--- src/rtl/sr_ctrl_pkg.sv ---
// Shared types and constants for the SR bank sequencer.
package sr_ctrl_pkg;

    typedef enum logic [1:0] {
        IDLE  = 2'd0,
        DRIVE = 2'd1,
        CHECK = 2'd2
    } state_e;

    localparam logic OP_SET = 1'b1;
    localparam logic OP_CLR = 1'b0;

endpackage

--- src/rtl/rr_arbiter.sv ---
// Combinational round-robin arbiter: picks the first requester at or after the
// pointer, wrapping from NREQ-1 back to 0.
module rr_arbiter #(
    parameter int NREQ  = 4,
    parameter int PTR_W = $clog2(NREQ)
) (
    input  logic [NREQ-1:0]  req,
    input  logic [PTR_W-1:0] pointer,
    output logic [PTR_W-1:0] grant_idx,
    output logic             any_req
);

    logic w_found;

    always_comb begin : p_search
        int j;
        j         = 0;
        w_found   = 1'b0;
        grant_idx = '0;
        any_req   = |req;
        for (int k = 0; k < NREQ; k++) begin
            j = int'(pointer) + k;
            if (j >= NREQ) begin
                j = j - NREQ;
            end
            if (!w_found && req[j]) begin
                w_found   = 1'b1;
                grant_idx = PTR_W'(j);
            end
        end
    end

endmodule

--- src/rtl/sr_bank_sequencer.sv ---
// Round-robin sequencer that pulses one S or R line of an external SR bank per
// command, reads Q back, acks the requester and latches the first failure.
module sr_bank_sequencer
    import sr_ctrl_pkg::*;
#(
    parameter int NREQ  = 4,
    parameter int NBITS = 8,
    parameter int IDX_W = (NBITS > 1) ? $clog2(NBITS) : 1,
    parameter int PULSE = 1
) (
    input  logic                   clk,
    input  logic                   reset,
    input  logic [NREQ-1:0]        req,
    input  logic [NREQ-1:0]        req_op,
    input  logic [NREQ*IDX_W-1:0]  req_idx,
    output logic [NREQ-1:0]        ack,
    output logic [NBITS-1:0]       s_out,
    output logic [NBITS-1:0]       r_out,
    input  logic [NBITS-1:0]       q_in,
    output logic                   busy,
    output logic                   err,
    output logic [IDX_W-1:0]       err_idx
);

    localparam int         PTR_W    = $clog2(NREQ);
    localparam logic [1:0] CNT_INIT = 2'(PULSE - 1);

    state_e             r_state;
    logic [PTR_W-1:0]   r_ptr;
    logic [PTR_W-1:0]   r_grant;
    logic               r_op;
    logic [IDX_W-1:0]   r_idx;
    logic [1:0]         r_cnt;
    logic [NBITS-1:0]   r_s;
    logic [NBITS-1:0]   r_r;
    logic [NREQ-1:0]    r_ack;
    logic               r_busy;
    logic               r_err;
    logic [IDX_W-1:0]   r_err_idx;

    logic               w_any;
    logic [PTR_W-1:0]   w_gnt;
    logic               w_gnt_op;
    logic [IDX_W-1:0]   w_gnt_idx;
    logic               w_gnt_ok;
    logic [NBITS-1:0]   w_gnt_vec;
    logic [NBITS-1:0]   w_cur_vec;
    logic               w_cur_ok;
    logic               w_q_bit;
    logic [PTR_W-1:0]   w_next_ptr;

    rr_arbiter #(
        .NREQ  (NREQ),
        .PTR_W (PTR_W)
    ) u_arb (
        .req       (req),
        .pointer   (r_ptr),
        .grant_idx (w_gnt),
        .any_req   (w_any)
    );

    assign w_gnt_op   = req_op[w_gnt];
    assign w_gnt_idx  = req_idx[int'(w_gnt)*IDX_W +: IDX_W];
    assign w_gnt_ok   = int'(w_gnt_idx) < NBITS;
    assign w_gnt_vec  = NBITS'(1) << w_gnt_idx;
    assign w_cur_vec  = NBITS'(1) << r_idx;
    assign w_cur_ok   = int'(r_idx) < NBITS;
    assign w_q_bit    = |(q_in & w_cur_vec);
    assign w_next_ptr = (r_grant == PTR_W'(NREQ - 1)) ? '0 : r_grant + 1'b1;

    always_ff @(posedge clk or negedge reset) begin
        if (!reset) begin
            r_state   <= IDLE;
            r_ptr     <= '0;
            r_grant   <= '0;
            r_op      <= 1'b0;
            r_idx     <= '0;
            r_cnt     <= '0;
            r_s       <= '0;
            r_r       <= '0;
            r_ack     <= '0;
            r_busy    <= 1'b0;
            r_err     <= 1'b0;
            r_err_idx <= '0;
        end else begin
            case (r_state)
                IDLE: begin
                    if (w_any) begin
                        r_grant <= w_gnt;
                        r_op    <= w_gnt_op;
                        r_idx   <= w_gnt_idx;
                        r_busy  <= 1'b1;
                        if (w_gnt_ok) begin
                            r_state <= DRIVE;
                            r_cnt   <= CNT_INIT;
                            r_s     <= (w_gnt_op == OP_SET) ? w_gnt_vec : '0;
                            r_r     <= (w_gnt_op == OP_CLR) ? w_gnt_vec : '0;
                        end else begin
                            // Bit does not exist: skip the pulse, report via CHECK.
                            r_state <= CHECK;
                            r_ack   <= NREQ'(1) << w_gnt;
                        end
                    end
                end
                DRIVE: begin
                    if (r_cnt == 2'd0) begin
                        r_state <= CHECK;
                        r_s     <= '0;
                        r_r     <= '0;
                        r_ack   <= NREQ'(1) << r_grant;
                    end else begin
                        r_cnt <= r_cnt - 1'b1;
                    end
                end
                CHECK: begin
                    r_state <= IDLE;
                    r_ack   <= '0;
                    r_busy  <= 1'b0;
                    r_ptr   <= w_next_ptr;
                    if (!r_err && (!w_cur_ok || (w_q_bit != r_op))) begin
                        r_err     <= 1'b1;
                        r_err_idx <= r_idx;
                    end
                end
                default: begin
                    r_state <= IDLE;
                    r_s     <= '0;
                    r_r     <= '0;
                    r_ack   <= '0;
                    r_busy  <= 1'b0;
                end
            endcase
        end
    end

    assign ack     = r_ack;
    assign s_out   = r_s;
    assign r_out   = r_r;
    assign busy    = r_busy;
    assign err     = r_err;
    assign err_idx = r_err_idx;

endmodule

--- config.mk ---
export PLATFORM = ihp-sg13g2
export DESIGN_NAME = sr_bank_sequencer
export DESIGN_NICKNAME = d
export VERILOG_FILES = /design/src/rtl/sr_ctrl_pkg.sv /design/src/rtl/rr_arbiter.sv /design/src/rtl/sr_bank_sequencer.sv
export SDC_FILE = /design/constraint.sdc
export NUM_CORES = 1
export LEC_CHECK = 0
export ABC_AREA = 1
export BUFFER_PORTS_ARGS = -buffer_cell sg13g2_buf_2
export CORE_MARGIN = 18
export CORE_UTILIZATION = 40
export DETAILED_ROUTE_END_ITERATION = 10
export PLACE_DENSITY_LB_ADDON = 0.3
export SYNTH_ARGS = -nofsm -noshare
export SYNTH_HDL_FRONTEND = slang
export SYNTH_SLANG_ARGS = --single-unit
--- constraint.sdc ---
create_clock -name clk -period 1.79 [get_ports clk]
set_input_delay 0.179 -clock clk [delete_from_list [all_inputs] [get_ports clk]]
set_output_delay 0.179 -clock clk [all_outputs]
set_load 0.02 [all_outputs]
### Yosys cells after proc, flatten, opt, wreduce, memory -nomap -nowiden

Index checks and enable logic that the tools add are counted.

| cells by class | value |
|---|---|
| add/subtract/negate cells | 9 |
| reduce and logical (&&, ||, !) cells | 20 |
| $mul | 1 |
| shift operators | 4 |
| $lt $le $gt $ge | 9 |
| mux-type cells | 43 |
| equality and inequality tests | 7 |
| bitwise logic cells | 4 |

Operators with widths:

| operator | number |
|---|---|
| $lt 32x4->1 const B | 4 |
| $mux 32 | 4 |
| $ge 32x4->1 const B | 3 |
| $sub 32x4->32 const B | 3 |
| $pmux 8 s3 | 2 |
| $mux 8 | 5 |
| $mux 2 | 9 |
| $shl 1x3->8 const A | 2 |
| $mux 1 | 13 |
| $shiftx 12x5->3 | 1 |
| $bmux 1 s2 | 5 |
| $reduce_and 2->1 | 5 |
| $and 8x8->8 | 1 |
| $pmux 2 s2 | 2 |
| $pmux 4 s2 | 1 |
| $reduce_or 8->1 | 1 |
| $add 2x2->3 const B | 2 |
| $reduce_and 3->1 | 2 |
| $eq 2x2->1 const B | 2 |
| $logic_and 1x1->1 | 4 |
| $logic_not 1->1 | 4 |
| $logic_not 2->1 | 2 |
| $mul 2x2->4 const B | 1 |
| $mux 4 | 1 |
| other kinds (15) | 18 |

| storage, ports and cells | value |
|---|---|
| register bits after elaboration | 37 |
| input port bits | 30 |
| logic and storage cells | 109 |
| output and inout bits | 25 |

### Depth between registers and ports, before layout

Gate-level depths: netlist (run 1).

| logic depth | value |
|---|---|
| word-level depth | 21 |
| mapped depth | 18 |
| depth with buffers taken out | 16 |

### Modules after synthesis

A second synthesis (run 1) with hierarchy kept.

| second synthesis, totals | value |
|---|---|
| cells, all modules | 257 |
| area, all modules | 3694.1 µm² |

By module, submodules not included:

| module | cells an instance | times used | area an instance (µm²) |
|---|---|---|---|
| sr_bank_sequencer | 215 | 1 | 3311.2 |
| rr_arbiter | 42 | 1 | 382.8 |

### Least setup slack after synthesis (run 1)

Ideal clock, no wire load.

| timing path | value |
|---|---|
| path kind | register to register |
| from | reg r_ptr[0] |
| to | reg r_s[0] (netlist: s_out[0]) |
| path slack | 394 ps |
| setup time | 118 ps |
| arrival | 1278 ps |
| path buffers | 2 |
| cell stages (with the launch flop) | 17 |
| path through | dfrbpq_1 -> buf_16 -> inv_8 -> nand2_2 -> nand2_1 -> nand2_2 -> nand2_2 -> o21ai_1 -> nand2_2 -> nand2_2 -> buf_8 -> nand2_2 -> nand3_1 -> nand2_2 -> nor2b_2 -> nand3_1 -> nand2_1 |

| on the way | value |
|---|---|
| word-level cells in the longest chain between the ends | 21 |
| elaborated cells between the ends (all ways) | 48 |

RTL lines:

| what | line | RTL |
|---|---|---|
| start: declaration | sr_bank_sequencer.sv:29 | `logic [PTR_W-1:0] r_ptr;` |
| start signal: assignment | sr_bank_sequencer.sv:119 | `r_ptr <= w_next_ptr;` |
| parallel branches: the longest is 14 deep, another holds $sub 32x4->32 | - |  |
| $mux 2 (*) | rr_arbiter.sv:26 | `if (!w_found && req[j]) begin` |
| $mul 2x2->4 | sr_bank_sequencer.sv:63 | `assign w_gnt_idx = req_idx[int'(w_gnt)*IDX_W +: IDX_W];` |
| $shiftx 12x5->3 | sr_bank_sequencer.sv:63 |  |
| $shl 1x3->8 | sr_bank_sequencer.sv:65 | `assign w_gnt_vec = NBITS'(1) << w_gnt_idx;` |
| $mux 8 (*) | sr_bank_sequencer.sv:96 | `r_s <= (w_gnt_op == OP_SET) ? w_gnt_vec : '0;` |
| $mux 8 (*) | sr_bank_sequencer.sv:88 | `if (w_any) begin` |
| $pmux 8 s3 (*) | sr_bank_sequencer.sv:86 | `case (r_state)` |
| end signal: assignment | sr_bank_sequencer.sv:96 |  |
| end: declaration | sr_bank_sequencer.sv:34 | `logic [NBITS-1:0] r_s;` |

Every way passes the cells marked *. The select of a mux whose other input is x is not followed.
A chain may end at the register's enable or synchronous reset.

### Final worst setup path (run 1)

| timing path | value |
|---|---|
| from | reg r_ptr[0] |
| to | reg r_r[0] (netlist: r_out[0]) |

| on the way | value |
|---|---|
| word-level cells in the longest chain between the ends | 21 |
| elaborated cells between the ends (all ways) | 48 |

RTL lines:

| what | line | RTL |
|---|---|---|
| parallel branches: the longest is 14 deep, another holds $sub 32x4->32 | - |  |
| $mux 2 (*) | rr_arbiter.sv:26 |  |
| $mul 2x2->4 | sr_bank_sequencer.sv:63 |  |
| $shiftx 12x5->3 | sr_bank_sequencer.sv:63 |  |
| $shl 1x3->8 | sr_bank_sequencer.sv:65 |  |
| $mux 8 (*) | sr_bank_sequencer.sv:97 | `r_r <= (w_gnt_op == OP_CLR) ? w_gnt_vec : '0;` |
| $mux 8 (*) | sr_bank_sequencer.sv:88 |  |
| $pmux 8 s3 (*) | sr_bank_sequencer.sv:86 |  |
| end signal: assignment | sr_bank_sequencer.sv:97 |  |
| end: declaration | sr_bank_sequencer.sv:35 | `logic [NBITS-1:0] r_r;` |

Marks and branches as above.

==> impl_metrics.py, run 1 <==
metrics = {
    "critical_path": {
        "crit_start": "r_ptr[0]$_DFFE_PN0P_",
        "required_ps": 1890,
        "critPathLaunchType": "flop",
        "r2r_end": "r_out[0]$_DFFE_PN0P_",
        "critPathMaxFanout": 8,
        "cp_common_cell": "nand2_2",
        "worst_r2r_path_depth": 16,
        "r2r-start": "r_ptr[0]$_DFFE_PN0P_",
        "slowest_delay_ps": 210,
        "path_delay_family": "simple AND/OR/NAND/NOR gates",
        "cp-end-kind": "flop",
        "r2r_slack_ps": 160,
        "critical_path_class": "flop to flop",
        "crit_buf_inv": 4,
        "cp.arrival_ps": 1730,
        "path_cells": "buf_8 -> inv_8 -> nand2_2 -> nand2_1 -> nand2_2 -> nand2_2 -> nand2b_2 -> nand2_2 -> buf_2 -> buf_1 -> nand3_1 -> nand3_1 -> nand2_1 -> nor2b_2 -> nand3_1 -> nand2_1",
        "crit_slowest_cell": "dfrbpq_2",
    },
    "grt": {
        "grt_pass1_wl_um": 11800,
        "grt_usage_pct": 5.85,
        "grt_max_degree": 9,
        "overflow": 0,
        "antenna_found_initial": 0,
        "first_global_vias": 2002,
    },
    "synth": {
        "synth_area_mm2": 0.00388,
        "synth_compound_area_share_pct": 6.72,
        "synth-seq-area-share_pct": 46.7,
        "synth_top_area_share_pct": 46.7,
        "ys_ff_latch": 37,
        "ys_top_cells_by_area": "dfrbpq_1, nand2_1, nand3_1",
        "synth_mux_area_share_pct": 1.40,
        "ys_types": 26,
        "ys.warnings.count": 1,
        "syn_nets": 300,
        "synth-simple-area-share_pct": 37.1,
        "synthCells": 270,
        "synth_common_cells": "nand2_1, nand3_1, dfrbpq_1",
        "synthXorXnorAreaFrac_pct": 1.49,
        "synth_flop_cell": "dfrbpq_1",
        "synth_comb_area_leader": "simple AND/OR/NAND/NOR gates",
        "synth_top_area_cell": "dfrbpq_1",
        "yosysMostFrequentCell": "nand2_1",
        "syn_area_per_cell_um2": 14.4,
    },
    "detailed_routing": {
        "via_per_inst": 5.55,
        "drc": 0,
        "first_iter_violations": 133,
        "wl_per_cell_um": 21.3,
        "vias": 1964,
        "ant_nets": 0,
        "wl_um": 7540,
        "drtPass1Iterations": 4,
    },
    "timing": {
        "setup_violations": 0,
        "finalCritPeriodShare_pct": 91.3,
        "slew_headroom_pct": 90.2,
        "finalSetupTns_ps": 0,
        "finalHoldViolations": 0,
        "max_freq_mhz": 612,
        "drv_fanout": 0,
        "fin_skew_ps": 5.48,
        "rsz0062_at_grt": "no",
        "whs_ps": 189,
        "period_needed_ps": 1630,
        "worstMarginPinSlew_ps": 247,
        "slew_viol_final": 0,
    },
    "final_layout": {
        "fin_nets": 383,
        "n_antenna_cell": 0,
        "nFillCells": 572,
        "area_delta_synth_final_pct": 19.1,
        "drive_gt1_share_pct": 30.5,
    },
    "clock_tree": {
        "h-tree-depth": 3,
        "cts_buffer_depth": 2,
        "cts_tree": "done",
        "cts_sinks": 37,
        "clk_latency_ps": 220,
        "root_buffer": "buf_4",
        "ctsHoldBuffers": 0,
        "clkTransAtPathRegs_ps": 40,
        "cts_buffers": 9,
    },
    "floorplan": {
        "tapCellCount": 0,
        "row_count": 25,
        "dieHeight_um": 135,
        "dieArea_mm2": 0.0181,
        "pin_count": 55,
        "core_area_mm2": 0.00925,
        "die_w_um": 135,
        "initial_core_util_pct": 42.0,
    },
    "placed_design": {
        "port_buffers": 54,
        "routabilityCongestion": 0.524,
        "hpwl_um": 6070,
    },
    "status": {
        "status": "finished, final reports clean",
    },
    "job": {
        "max_cap_viol_count": 0,
    },
    "min_path": {
        "hold_class": "input pin to async pin",
    },
}
stage by stage:
| step | worst slack [ps] | utilization, % | instances | cell area, µm² |
|---|---|---|---|---|
| finish | 157 | 50.0 | 354 | 4620 |
| global route | 17.9 | 50.0 | 354 | 4620 |
| CTS | 51.6 | 49.4 | 349 | 4570 |
| detailed placement | 82.8 | 47.8 | 337 | 4420 |
| global placement | 99.5 | 47.8 | 337 | 4420 |
| floorplan | 394 | - | 270 | 3880 |
per-layer routing:
metal	share of wire (%)	global-route usage (%)	wire, µm
Metal4	1.6	0.0523	122
Metal2	54	14.7	4040
Metal3	45	9.29	3380
Metal5	0	0	0
state kept, by name, summed over array words and instances (netlist names), 2 cells and up:
register,cells
ack,4
r_out,8
err_idx,3
r_state,2
r_ptr,2
r_idx,3
r_cnt,2
s_out,8
r_grant,2
worst reg2reg max path: stages (launching register included):
cell and delay [ps]:
dfrbpq_2 210, buf_8 90, inv_8 30, nand2_2 30, nand2_1 80, nand2_2 60
nand2_2 60, nand2b_2 110, nand2_2 40, buf_2 110, buf_1 100, nand3_1 100
nand3_1 60, nand2_1 80, nor2b_2 160, nand3_1 140, nand2_1 50
timing repair:
item	4_1_cts	5_1_grt
setup buffers	0	5
endpoints found under the setup margin	0	16
resized for setup	0	5
cells by family (layout without fill, tap and decap cells):
kind of cell,count (synthesis),count (layout)
buf+inv,32,116
mux,3,3
flops,37,37
compound gates,27,27
xor+xnor,4,4
simple gates,167,167
layout by cell type (no fill, tap or decap), types with 3 or more instances in the layout:
cell type	synthesis	final
nand2_1	64	64
buf_2	0	59
nand3_1	44	44
dfrbpq_1	37	36
inv_1	24	27
nand2_2	24	24
nor2_1	19	19
buf_1	3	17
a21oi_1	13	13
o21ai_1	9	9
buf_4	0	9
nor2_2	5	5
nand2b_1	4	4
nand2b_2	3	3
mux2_1	3	3
layout make-up:
class	count	area, µm²	share of cell area (%)
Clock buffer	9	131	2.82
Inverter	27	167	3.61
Multi-Input combinational cell	201	1810	39.2
Clock inverter	3	16.3	0.353
Timing Repair Buffer	77	682	14.8
Sequential cell	37	1810	39.2
how the worst max path moves through the flow:
| stage | to | cells after the start | slack, ps |
|---|---|---|---|
| 2_1_floorplan | s_out[0]$_DFFE_PN0P_ | 16 | 390 |
| 3_3_place_gp | r_out[0]$_DFFE_PN0P_ | 16 | 100 |
| 3_5_place_dp | r_out[0]$_DFFE_PN0P_ | 16 | 80 |
| 4_1_cts | r_out[0]$_DFFE_PN0P_ | 16 | 50 |
| 5_1_grt | r_out[4]$_DFFE_PN0P_ | 16 | 20 |
| 6_report | r_out[0]$_DFFE_PN0P_ | 16 | 160 |
Power of run 1 is not shown: default switching activity piles up to over one toggle a cycle in this logic, so the estimate is an artifact.
==> inputs of run 2 (changes only) <==
CORE_UTILIZATION = 50   (was 40)
CTS_BUF_LIST = sg13g2_buf_16   (was unset)
CTS_CLUSTER_SIZE = 4   (was unset)
==> run 2 against run 1 <==
Sequential share of layout area fell by 2.3 points. Global-route usage rose by 0.95 points. Sequential cell count did not move. Utilization rose by 14 points. Maximum frequency rose by 0.90%. Setup slack improved by 15 ps. Wire length fell by 2.4%. Non-clock buffer count rose by 2. Hold slack improved by 89 ps. First-iteration DRC count fell by 38%. Die area fell by 15%.
==> impl_metrics.py, run 2 (synthesized netlist as in run 1, its figures left out) <==
metrics = {
    "status": {
        "status": "finished, final reports clean",
    },
    "critical_path": {
        "critical_path_class": "flop to flop",
        "r2r-start": "r_ptr[0]$_DFFE_PN0P_",
        "worst_r2r_path_depth": 16,
        "required_ps": 1830,
        "critPathLaunchType": "flop",
        "r2r_end": "s_out[7]$_DFFE_PN0P_",
        "cp.arrival_ps": 1660,
        "cp-end-kind": "flop",
        "r2r_slack_ps": 170,
        "critPathMaxFanout": 8,
    },
    "grt": {
        "grt_usage_pct": 6.81,
        "antenna_found_initial": 0,
        "grt_pass1_wl_um": 12000,
        "overflow": 0,
        "first_global_vias": 2001,
        "grt_max_degree": 9,
    },
    "floorplan": {
        "dieArea_mm2": 0.0154,
        "dieHeight_um": 124,
        "initial_core_util_pct": 50.9,
        "pin_count": 55,
        "core_area_mm2": 0.00764,
        "tapCellCount": 0,
        "die_w_um": 124,
        "row_count": 23,
    },
    "final_layout": {
        "final_cell_mix": "nand2_1, buf_2, nand3_1",
        "mostFrequentLayoutCell": "nand2_1",
        "finish.instance_area_mm2": 0.00492,
        "drive_gt1_share_pct": 30.3,
        "n_antenna_cell": 0,
        "area_delta_synth_final_pct": 26.6,
        "fin_nets": 385,
    },
    "detailed_routing": {
        "ant_nets": 0,
        "vias": 1941,
        "drtPass1Iterations": 4,
        "first_iter_violations": 82,
        "drc": 0,
        "wl_um": 7360,
        "wl_per_cell_um": 20.7,
        "via_per_inst": 5.45,
    },
    "timing": {
        "finalHoldViolations": 0,
        "period_needed_ps": 1620,
        "finalSetupTns_ps": 0,
        "fin_skew_ps": 1.47,
        "slew_headroom_pct": 89.2,
        "finalCritPeriodShare_pct": 90.4,
        "setup_violations": 0,
        "drv_fanout": 0,
        "rsz0062_at_grt": "no",
        "whs_ps": 277,
        "max_freq_mhz": 618,
        "fin_ws_ps": 171,
        "slew_viol_final": 0,
        "worstMarginPinSlew_ps": 271,
    },
    "placed_design": {
        "hpwl_um": 5780,
        "port_buffers": 54,
        "routabilityCongestion": 0.549,
        "placed_area_mm2": 0.00442,
        "dp_slack_ps": 110,
    },
    "clock_tree": {
        "cts_buffers": 9,
        "h-tree-depth": 3,
        "ctsHoldBuffers": 0,
        "clkTransAtPathRegs_ps": 20,
        "clk_latency_ps": 160,
        "cts_sinks": 37,
        "cts_buffer_depth": 2,
        "cts_tree": "done",
        "root_buffer": "buf_16",
    },
    "min_path": {
        "hold_class": "input pin to async pin",
    },
    "job": {
        "max_cap_viol_count": 0,
    },
}
## run 2: cell count changes in the layout (fill, tap and decap cells not counted)
cell,delta
buf_4,-9
buf_1,+2
buf_16,+9
## run 2: layout make-up
cell class	count	area [µm²]
fill	411	2720
inverter	27	167
timing repair buffer	79	697
clock inverter	3	16.3
clock buffer	9	408
sequential	37	1810
multi-input combinational	201	1810
## run 2: timing repair
item                       CTS  global route
setup endpoints to repair    0            16
resized for setup            0             8
setup buffers                0             7
## run 2: worst max path at each step
| stage | from | endpoint | cells after the start |
|---|---|---|---|
| 2_1_floorplan | r_ptr[0]$_DFFE_PN0P_ | s_out[0]$_DFFE_PN0P_ | 16 |
| 3_3_place_gp | r_ptr[0]$_DFFE_PN0P_ | r_out[5]$_DFFE_PN0P_ | 16 |
| 3_5_place_dp | r_ptr[0]$_DFFE_PN0P_ | s_out[2]$_DFFE_PN0P_ | 16 |
| 4_1_cts | r_ptr[0]$_DFFE_PN0P_ | s_out[7]$_DFFE_PN0P_ | 16 |
| 5_1_grt | r_ptr[0]$_DFFE_PN0P_ | s_out[7]$_DFFE_PN0P_ | 16 |
| 6_report | r_ptr[0]$_DFFE_PN0P_ | s_out[7]$_DFFE_PN0P_ | 16 |
## run 2: through the flow
step	cells	utilization [%]
final	356	64.4
after global routing	356	64.4
after CTS	349	63.4
after detailed placement	337	57.8
after global placement	337	57.8
after floorplan	270	-
## run 2: metal layers
metal	track usage (%)	wire length [µm]
Metal2	16.6	3850
Metal3	11.3	3430
Metal4	0	72
Metal5	0	0
## run 2: worst max-delay path: stages (launching register included)
cell	delay (ps)
dfrbpq_1	210
buf_8	110
inv_8	30
nand2_2	30
nand2_1	70
nand2_2	60
nand2_2	60
o21ai_1	110
nand2_2	80
nand2_2	110
buf_2	140
nand2_2	60
nand3_1	50
nand2_2	90
nor2_2	120
nand3_1	130
nand2_1	50
Power of run 2 is left out for the same reason.
==> inputs of run 3 (changes only) <==
CORE_UTILIZATION = 55   (was 50)
clock period = 1.6 ns   (was 1.79 ns; I/O delays follow)
==> run 3 against run 2 <==
Via count increased by 5.7%. Final area increased by 2.9%. Sequential cell count stayed put. Hold slack got worse by 61 ps. Register-to-register slack got worse by 98 ps.
==> impl_metrics.py, run 3 (synthesized netlist as in run 1, its figures left out) <==
metrics = {
    "floorplan": {
        "pin_count": 55,
        "tapCellCount": 0,
        "initial_core_util_pct": 58.6,
        "core_area_mm2": 0.00663,
        "row_count": 21,
        "die_w_um": 120,
        "dieHeight_um": 120,
        "dieArea_mm2": 0.0144,
    },
    "clock_tree": {
        "cts_buffers": 9,
        "clkTransAtPathRegs_ps": 20,
        "clk_latency_ps": 160,
        "h-tree-depth": 3,
        "cts_tree": "done",
        "ctsHoldBuffers": 0,
        "cts_buffer_depth": 2,
        "cts_sinks": 37,
        "root_buffer": "buf_16",
    },
    "final_layout": {
        "nFillCells": 295,
        "fin_nets": 392,
        "area_delta_synth_final_pct": 30.2,
        "final_cell_count_no_fill": 363,
        "register_area_mm2": 0.00182,
        "finish.instance_area_mm2": 0.00506,
        "n_antenna_cell": 0,
        "multi_input_area_mm2": 0.00183,
        "drive_gt1_share_pct": 32.0,
        "mostFrequentLayoutCell": "nand2_1",
        "final_cell_mix": "nand2_1, buf_2, nand3_1",
    },
    "placed_design": {
        "placed_area_mm2": 0.00447,
        "port_buffers": 54,
        "dpl.cell_count": 338,
        "routabilityCongestion": 0.536,
        "hpwl_um": 5730,
    },
    "critical_path": {
        "required_ps": 1640,
        "r2r-start": "r_ptr[0]$_DFFE_PN0P_",
        "critPathMaxFanout": 8,
        "worst_r2r_path_depth": 15,
        "r2r_end": "s_out[5]$_DFFE_PN0P_",
        "cp.arrival_ps": 1570,
        "cp-end-kind": "flop",
        "critPathLaunchType": "flop",
        "critical_path_class": "flop to flop",
        "r2r_slack_ps": 70,
    },
    "timing": {
        "slew_viol_final": 0,
        "rsz0062_at_grt": "yes",
        "fin_skew_ps": 3.34,
        "worstMarginPinSlew_ps": 270,
        "max_freq_mhz": 655,
        "slew_headroom_pct": 89.2,
        "finalCritPeriodShare_pct": 95.5,
        "period_needed_ps": 1530,
        "drv_fanout": 0,
        "finalHoldViolations": 0,
        "setup_violations": 0,
    },
    "grt": {
        "grt_max_degree": 9,
        "grt_usage_pct": 7.53,
        "first_global_vias": 1973,
        "grt_pass1_wl_um": 11900,
        "overflow": 0,
        "antenna_found_initial": 0,
    },
    "detailed_routing": {
        "first_iter_violations": 114,
        "wl_per_cell_um": 21.8,
        "wl_um": 7900,
        "ant_nets": 0,
        "drtPass1Iterations": 4,
        "via_per_inst": 5.65,
        "drc": 0,
        "vias": 2051,
    },
    "status": {
        "status": "finished, final reports clean",
    },
    "job": {
        "max_cap_viol_count": 0,
    },
    "min_path": {
        "hold_class": "input pin to async pin",
    },
}
run 3: changes by cell type in the layout (fill, tap and decap cells not counted), sizes merged:
cell  delta
buf      +7
run 3: through the flow:
step	setup TNS, ps	hold WS (ps)	worst slack, ps	utilization [%]
3_3_place_gp	0	267	60.0	67.5
4_1_cts	0	212	2.02	73.9
6_report	0	217	72.6	76.3
3_5_place_dp	0	266	27.2	67.5
5_1_grt	-222	207	-37.4	76.3
2_1_floorplan	0	255	204	-
run 3: area by class of cell:
type                       count  share of cell area (%)
clock buffer                   9                    8.07
clock inverter                 3                   0.323
inverter                      27                    3.48
multi-input combinational    201                    36.1
sequential                    37                    35.9
timing repair buffer          86                    16.1
run 3: routing by layer:
| metal | track usage [%] | routed length (µm) |
|---|---|---|
| Metal2 | 18.5 | 4230 |
| Metal3 | 12.3 | 3520 |
| Metal4 | 0 | 145 |
| Metal5 | 0 | 0 |
run 3: worst max path at each step:
stage	start	endpoint	cells past startpoint
2_1_floorplan	r_ptr[0]$_DFFE_PN0P_	s_out[0]$_DFFE_PN0P_	16
3_3_place_gp	r_ptr[0]$_DFFE_PN0P_	r_out[1]$_DFFE_PN0P_	14
3_5_place_dp	r_ptr[0]$_DFFE_PN0P_	r_out[3]$_DFFE_PN0P_	14
4_1_cts	r_ptr[0]$_DFFE_PN0P_	s_out[3]$_DFFE_PN0P_	14
5_1_grt	r_ptr[0]$_DFFE_PN0P_	r_out[3]$_DFFE_PN0P_	16
6_report	r_ptr[0]$_DFFE_PN0P_	s_out[5]$_DFFE_PN0P_	15
run 3: worst max-delay path, stage by stage, from the launching register on:
cell and delay [ps]:
dfrbpq_2 190, buf_8 90, xnor2_1 140, nand2_2 60, nand2_2 70, o21ai_1 120, nand2_2 80, nand2_2 90
buf_8 100, nand2_2 40, nand3_1 50, nand2_2 60, nor2b_2 80, buf_8 100, nand3_1 100, nand2_1 60
run 3: repair_timing:
item                       in CTS  in global routing
gates resized for setup         0                 16
setup buffers                   0                 13
setup endpoints to repair       0                 17
Power of run 3 is left out for the same reason.
